File: config.mk
export PLATFORM = ihp-sg13g2
export DESIGN_NAME = swan_kat_bist
export DESIGN_NICKNAME = d
export VERILOG_FILES = /design/src/rtl/swan_kat_bist.sv
export SDC_FILE = /design/constraint.sdc
export NUM_CORES = 2
export LEC_CHECK = 0
export BUFFER_PORTS_ARGS = -buffer_cell sg13g2_buf_2
export CELL_PAD_IN_SITES_DETAIL_PLACEMENT = 1
export CELL_PAD_IN_SITES_GLOBAL_PLACEMENT = 2
export CORE_AREA = 20 20 516 519
export CTS_BUF_LIST = sg13g2_buf_4
export CTS_CLUSTER_DIAMETER = 40
export DETAILED_ROUTE_END_ITERATION = 16
export DIE_AREA = 0 0 536 539
export PLACE_DENSITY_LB_ADDON = 0.1
export SLEW_MARGIN = 0
export SYNTH_ARGS = -nofsm -noshare
export SYNTH_HDL_FRONTEND = slang
export SYNTH_SLANG_ARGS = --single-unit
File: constraint.sdc
create_clock -name clk -period 17.9 [get_ports clk]
set_clock_uncertainty 0.2 [all_clocks]
set_input_delay 0.895 -clock clk [delete_from_list [all_inputs] [get_ports clk]]
set_output_delay 0.895 -clock clk [all_outputs]
set_load 0.02 [all_outputs]
File: src/rtl/swan_kat_bist.sv
// swan_kat_bist: known-answer-test sequencer for a serial SWAN cipher core.
// Walks an external, combinational vector ROM and drives the core through
// encrypt, decrypt or round-trip checks. It accumulates an aggregate pass/fail,
// a saturating failure count and the index of the first failing vector.
module swan_kat_bist #(
  parameter int unsigned BLOCK_SIZE = 256,
  parameter int unsigned KEY_SIZE   = 256,
  parameter int unsigned NUM_VEC    = 4,
  parameter int unsigned IDX_W      = 8,
  parameter int unsigned TIMEOUT    = 1023
) (
  input  logic                  clk,
  input  logic                  rst,
  input  logic                  bist_start,
  input  logic [1:0]            mode,
  output logic [IDX_W-1:0]      vec_idx,
  input  logic [KEY_SIZE-1:0]   vec_key,
  input  logic [BLOCK_SIZE-1:0] vec_pt,
  input  logic [BLOCK_SIZE-1:0] vec_ct,
  output logic                  core_start,
  output logic                  core_dec,
  output logic [KEY_SIZE-1:0]   core_key,
  output logic [BLOCK_SIZE-1:0] core_inp,
  input  logic                  core_ready,
  input  logic [BLOCK_SIZE-1:0] core_out,
  output logic                  busy,
  output logic                  done,
  output logic                  pass,
  output logic                  timeout,
  output logic [IDX_W:0]        err_cnt,
  output logic [IDX_W-1:0]      first_fail
);

  localparam int unsigned CNT_W = 16;
  localparam logic [CNT_W-1:0] WAIT_LAST = CNT_W'(TIMEOUT - 1);
  localparam logic [IDX_W-1:0] LAST_IDX  = IDX_W'(NUM_VEC - 1);

  typedef enum logic [2:0] {
    S_IDLE,
    S_ISSUE,
    S_WAIT,
    S_CHECK,
    S_NEXT,
    S_DONE
  } state_t;

  state_t                r_state;
  logic                  r_rt;        // round-trip run (mode 2 or 3)
  logic                  r_fix_dec;   // fixed phase for single-direction runs
  logic                  r_phase;     // 0 = encrypt phase, 1 = decrypt phase
  logic [CNT_W-1:0]      r_wait_cnt;
  logic [BLOCK_SIZE-1:0] r_result;

  logic [IDX_W-1:0]      r_vec_idx;
  logic                  r_core_start;
  logic                  r_core_dec;
  logic [KEY_SIZE-1:0]   r_core_key;
  logic [BLOCK_SIZE-1:0] r_core_inp;
  logic                  r_busy;
  logic                  r_done;
  logic                  r_pass;
  logic                  r_timeout;
  logic [IDX_W:0]        r_err_cnt;
  logic [IDX_W-1:0]      r_first_fail;

  logic [BLOCK_SIZE-1:0] w_expected;
  logic                  w_mismatch;
  logic [IDX_W:0]        w_err_inc;
  logic                  w_first_err;
  logic                  w_last_vec;
  logic [BLOCK_SIZE-1:0] w_issue_inp;

  // Compare target, saturating error increment and next core input block.
  always_comb begin
    w_expected  = r_phase ? vec_pt : vec_ct;
    w_mismatch  = (r_result != w_expected);
    w_err_inc   = (r_err_cnt == '1) ? r_err_cnt : r_err_cnt + 1'b1;
    w_first_err = (r_err_cnt == '0);
    w_last_vec  = (r_vec_idx == LAST_IDX);
    w_issue_inp = vec_pt;
    if (r_phase) begin
      w_issue_inp = r_rt ? r_result : vec_ct;
    end
  end

  // Sequencer FSM with all outputs registered.
  always_ff @(posedge clk or posedge rst) begin
    if (rst) begin
      r_state      <= S_IDLE;
      r_rt         <= 1'b0;
      r_fix_dec    <= 1'b0;
      r_phase      <= 1'b0;
      r_wait_cnt   <= '0;
      r_result     <= '0;
      r_vec_idx    <= '0;
      r_core_start <= 1'b0;
      r_core_dec   <= 1'b0;
      r_core_key   <= '0;
      r_core_inp   <= '0;
      r_busy       <= 1'b0;
      r_done       <= 1'b0;
      r_pass       <= 1'b0;
      r_timeout    <= 1'b0;
      r_err_cnt    <= '0;
      r_first_fail <= '0;
    end else begin
      r_core_start <= 1'b0;
      unique case (r_state)
        S_IDLE, S_DONE: begin
          if (bist_start) begin
            r_rt         <= mode[1];
            r_fix_dec    <= (mode == 2'd1);
            r_phase      <= (mode == 2'd1);
            r_vec_idx    <= '0;
            r_err_cnt    <= '0;
            r_first_fail <= '0;
            r_timeout    <= 1'b0;
            r_pass       <= 1'b0;
            r_done       <= 1'b0;
            r_busy       <= 1'b1;
            r_state      <= S_ISSUE;
          end
        end
        // Key/input are registered here from the ROM, so the start pulse is
        // launched together with them and is visible in the first WAIT cycle.
        S_ISSUE: begin
          r_core_key   <= vec_key;
          r_core_inp   <= w_issue_inp;
          r_core_dec   <= r_phase;
          r_core_start <= 1'b1;
          r_wait_cnt   <= '0;
          r_state      <= S_WAIT;
        end
        S_WAIT: begin
          if (core_ready) begin
            r_result <= core_out;
            r_state  <= S_CHECK;
          end else if (r_wait_cnt == WAIT_LAST) begin
            r_timeout <= 1'b1;
            r_err_cnt <= w_err_inc;
            if (w_first_err) begin
              r_first_fail <= r_vec_idx;
            end
            r_busy  <= 1'b0;
            r_done  <= 1'b1;
            r_pass  <= 1'b0;
            r_state <= S_DONE;
          end else begin
            r_wait_cnt <= r_wait_cnt + 1'b1;
          end
        end
        S_CHECK: begin
          if (w_mismatch) begin
            r_err_cnt <= w_err_inc;
            if (w_first_err) begin
              r_first_fail <= r_vec_idx;
            end
          end
          if (r_rt && !r_phase) begin
            r_phase <= 1'b1;
            r_state <= S_ISSUE;
          end else begin
            r_state <= S_NEXT;
          end
        end
        S_NEXT: begin
          if (w_last_vec) begin
            r_busy  <= 1'b0;
            r_done  <= 1'b1;
            r_pass  <= (r_err_cnt == '0) && !r_timeout;
            r_state <= S_DONE;
          end else begin
            r_vec_idx <= r_vec_idx + 1'b1;
            r_phase   <= r_fix_dec;
            r_state   <= S_ISSUE;
          end
        end
        default: r_state <= S_IDLE;
      endcase
    end
  end

  assign vec_idx    = r_vec_idx;
  assign core_start = r_core_start;
  assign core_dec   = r_core_dec;
  assign core_key   = r_core_key;
  assign core_inp   = r_core_inp;
  assign busy       = r_busy;
  assign done       = r_done;
  assign pass       = r_pass;
  assign timeout    = r_timeout;
  assign err_cnt    = r_err_cnt;
  assign first_fail = r_first_fail;

endmodule

### Yosys cells after proc, flatten, opt, wreduce, memory -nomap -nowiden

Index checks and enable logic that the tools add are counted.

* register bits: 821
* input bits: 1030
* output and inout bits: 543
* word-level logic and storage cells: 105

* add/subtract/negate cells: 3
* equal/unequal tests: 19
* muxes and demuxes: 44
* reduce and logical (&&, ||, !) cells: 22

Operators by type and width (count)
* 256-bit two-way mux: 3
* 256-bit inequality test: 1
* 8-bit two-way mux: 6
* 9-bit two-way mux: 5
* 16-bit two-way mux: 2
* 16-bit case mux with 2 select lines: 1
* 9-bit case mux with 3 select lines: 1
* 8-bit case mux with 3 select lines: 1
* 16-bit by 1-bit adder with 16-bit output, second input constant: 1
* 16-bit by 10-bit equality test with 1-bit output, second input constant: 1
* 2-bit inequality test, second input constant: 8
* 8-bit case mux with 2 select lines: 1
* 3-bit two-way mux: 5
* 3-bit case mux with 5 select lines: 1
* 1-bit two-way mux: 13
* 1-bit case mux with 3 select lines: 4
* 5-bit AND reduction: 2
* 9-bit by 1-bit adder with 9-bit output, second input constant: 1
* 9-bit equality test, second input constant: 1
* 9-bit zero test: 1
* 3-bit nonzero test: 3
* 8-bit by 1-bit adder with 8-bit output, second input constant: 1
* 8-bit by 2-bit equality test with 1-bit output, second input constant: 1
* 4-bit AND reduction: 2
* 13 further kinds: 22

### Depth between registers and ports, before layout

* depth after elaboration: 5
* depth in mapped cells: 15
* gate-level depth less buffers: 9

### Worst setup path before layout

Ideal clock, no wire load.

* path kind: input to register
* start point: input vec_ct[166]
* end point: register r_err_cnt[0], in the netlist err_cnt[0]
* library setup time: 0.118 ns
* data arrival time: 2.193 ns
* required time: 17.582 ns
* slack: 15.389 ns
* cell stages on the path: 11
* buffers on the path: 2
* cells stage by stage: mux2_1 and2_1 nor4_1 nand4_1 or4_1 nor4_2 nand4_1 buf_4 and2_1 buf_2 mux2_1

* longest elaborated chain between the ends: 4

RTL lines
* start, declared: RTL line 19 `input logic [BLOCK_SIZE-1:0] vec_ct,`
* 256-bit two-way mux: RTL line 75 `w_expected = r_phase ? vec_pt : vec_ct;`
* 256-bit inequality test: RTL line 76 `w_mismatch = (r_result != w_expected);`
* 2-bit inequality test (no source line)
* 5-bit AND reduction (no source line)
* end signal, assigned: RTL line 140 `r_err_cnt <= w_err_inc;`
* end signal, assigned: RTL line 154 `r_err_cnt <= w_err_inc;`
* end, declared: RTL line 63 `logic [IDX_W:0] r_err_cnt;`

No other way between the ends.
A chain may end at the register's enable or synchronous reset.

### Final worst setup path

* start point: register r_phase
* end point: register r_first_fail[7], in the netlist first_fail[7]

* longest elaborated chain between the ends: 4

RTL lines
* start, declared: RTL line 50 `logic r_phase;`
* start signal, assigned: RTL line 113 `r_phase <= (mode == 2'd1);`
* start signal, assigned: RTL line 174 `r_phase <= r_fix_dec;`
* 256-bit two-way mux: RTL line 75
* 256-bit inequality test: RTL line 76
* 2-bit inequality test (no source line)
* 5-bit AND reduction (no source line)
* end signal, assigned: RTL line 142 `r_first_fail <= r_vec_idx;`
* end signal, assigned: RTL line 156 `r_first_fail <= r_vec_idx;`
* end, declared: RTL line 64 `logic [IDX_W-1:0] r_first_fail;`

No other way between the ends.

==> flow_summary.toml <==
[run_status]
outcome = "finished with violations"
violations = "max-fanout violations"

[critical_path]
end_kind = "flop"
required_ns = 18.25
cp_max_fo = 8
critPathKind = "reg -> reg"
start_kind = "flop"
timing.rr.end = "first_fail[7]$_DFFE_PP0P_"
timing.rr.start = "r_phase$_DFFE_PP0P_"
rrSetupSlack_ns = 12.31
cp-startpoint = "r_phase$_DFFE_PP0P_"
setup.worst_path.end = "first_fail[7]$_DFFE_PP0P_"
crit_arrival_ns = 5.94
r2r_cells = 21

[grt]
busiest_layer = "Metal2"
antenna_found_initial = 70
grt_max_degree = 17
track_usage = 0.161
grt_pass1_vias = 44600
grt_remaining_overflow = 0
grtUsagemetal2 = 0.343
grt_pass1_wl_um = 479000
grtUsagemetal4 = 0.00359
metal3_usage = 0.298

[layout]
fin_area_um2 = 99400
utilization = 0.405
num-nets-final = 7588
layout_commonest_cell = "buf_2"
layout_common_cells = "1572 x buf_2, 821 x dfrbpq_1, 666 x nand2_1"
drive_gt1_frac = 0.298
area_growth_pct = 26.8

[timing]
worstMarginPinSlew_ns = 0.724
drv_fanout = 1
period_minus_slack_ns = 5.59
fin_ws_ns = 12.31
setup_violations = 0
finalCritPeriodShare = 0.312
fin_setup_tns_ns = 0
slew_violations = 0
rsz0062_at_grt = "no"
final_hold_viol_count = 0
slew_headroom = 0.711
max_freq_ghz = 0.179

[detailed_routing]
wl_per_cell_um = 55.9
drc_errors = 0
num_vias = 43000
vias_per_cell = 6.38
final_antenna_net_count = 0
totalWireLength_um = 376000
first_pass_iters = 5
drt_first_iter_violations = 3080

[logic_synthesis]
synth-xor-area-share = 0.0196
synth_comb_area_leader = "simple AND/OR/NAND/NOR gates"
syn_area_per_cell_um2 = 17.5
synth_warnings = 1
syn_inst = 4475
ys_types = 34
synth_nets = 5505
syn_area_um2 = 78300
synth_compound_area_frac = 0.0973
synth.area.mux_share = 0.150
yosysSeqAreaShare = 0.513
ys_ff_latch = 821
yosys.area_share.simple = 0.166

[cts]
htree_levels = 6
cts_tree = "built"
holdBufCountCts = 0
post-cts-setup-buffer-count = 0
path_clk_slew_ns = 0.04
cts_made_buffers = 309
cts.sinks = 821
post_cts_resized = 0
cts-root-buf = "buf_4"
clk_path_buf_depth = 4
insertion_delay_ns = 0.71

[placed_design]
gp_congestion = 0.656
place_ws_ns = 12.37
port_buffers = 1572
hpwlAfterDp_um = 331000
placed_cell_area_um2 = 93400

[hold_path]
min_from = "core_inp[72]$_DFFE_PP0P_"
hp-class = "reg -> reg"

[die]
num_io_pins = 1573
die_h_um = 539
core_um2 = 246000
rows = 131
initial_core_util = 0.319
dieArea_um2 = 289000
die_x_um = 536
tapCellCount = 0

[power]
p_leak_nw = 9150
vdd_ir_drop_max_uv = 2990
power.density_nw_per_um2 = 92.4

[run]
drv_cap = 0
-- report_power, final --
group	internal (mW)	switching, mW
clock	0.732	0.639
combinational	1.42	2.26
sequential	3.71	0.415
total	5.86	3.31
-- area by class of cell --
| cell class | count | area, um^2 |
|---|---|---|
| clock buffer | 337 | 4890 |
| timing repair buffer | 2111 | 18200 |
| fill | 17300 | 146000 |
| clock inverter | 142 | 1070 |
| multi-input combinational | 3113 | 33900 |
| inverter | 202 | 1100 |
| antenna | 7 | 38.1 |
| sequential | 821 | 40200 |
-- flip-flops by register name (all words and copies together) (netlist names), 3 cells and up --
signal / flops
first_fail: 8
r_state: 3
core_key: 256
core_inp: 256
r_result: 256
err_cnt: 9
r_wait_cnt: 16
vec_idx: 8
-- layer usage --
layer	wire length, um	part of all wire	vias up
Metal5	1680	0.0045	-
Metal4	10200	0.027	128
Metal3	192000	0.51	1076
Metal2	172000	0.46	21500
Metal1	-	-	20300
-- synthesized netlist by cell type, drive strengths merged --
| library cell | instances | area, um^2 |
|---|---|---|
| and3 | 6 | 76.2 |
| nand2 | 666 | 4830 |
| mux2 | 646 | 11700 |
| a221oi | 7 | 102 |
| nand3b | 3 | 38.1 |
| inv | 202 | 1100 |
| dfrbpq | 821 | 40200 |
| nand4 | 44 | 479 |
| buf | 339 | 3160 |
| nor2b | 33 | 303 |
| nand3 | 282 | 2560 |
| nor3 | 9 | 88.9 |
| xor2 | 69 | 1000 |
| a22oi | 83 | 900 |
| a21o | 16 | 203 |
| and4 | 10 | 147 |
| nor2 | 97 | 704 |
| or2 | 12 | 109 |
| nor4 | 55 | 610 |
| a21oi | 51 | 468 |
| or4 | 4 | 58.1 |
| xnor2 | 37 | 537 |
| o21ai | 656 | 5950 |
| and2 | 37 | 336 |
| nand2b | 290 | 2630 |
-- how the worst min path moves through the flow --
stage / end / slack (ns) / cells past startpoint
floorplan: r_wait_cnt[5]$_DFFE_PP0P_ / 0.07 / 1
global placement: core_inp[33]$_DFFE_PP0P_ / 0.07 / 2
detailed placement: core_inp[203]$_DFFE_PP0P_ / 0.08 / 2
CTS: r_result[33]$_DFFE_PP0P_ / 0.08 / 3
global route: r_result[252]$_DFFE_PP0P_ / 0.02 / 3
finish: core_inp[72]$_DFFE_PP0P_ / 0.09 / 2
-- through the flow --
step	std cells	total power, mW	hold WS, ns
floorplan	4475	6.29	0.0695
detailed placement	6247	7.78	0.0760
finish	6733	9.18	0.0852
global route	6730	9.58	0.0180
CTS	6726	9.13	0.0751
global placement	6247	7.75	0.0713
-- worst max-delay path: stages (launching register included) --
cell	delay, ns
dfrbpq_1	0.35
buf_1	0.28
buf_1	0.27
buf_1	0.20
buf_1	0.25
buf_1	0.23
buf_1	0.26
buf_1	0.25
buf_1	0.23
buf_1	0.24
mux2_1	0.22
xnor2_1	0.08
nand4_1	0.17
nor4_1	0.49
nand4_1	0.21
nor3_1	0.13
nand4_1	0.60
buf_1	0.27
buf_1	0.17
buf_1	0.17
a21oi_1	0.10
a21o_1	0.09
-- cell families after synthesis --
group | after synthesis
multiplexers | 646
AND/OR/NAND/NOR | 1548
XOR/XNOR | 106
buffers and inverters | 541
flip-flops | 821
AO/OA/AOI/OAI | 813
(Power assumes the default switching activity.)
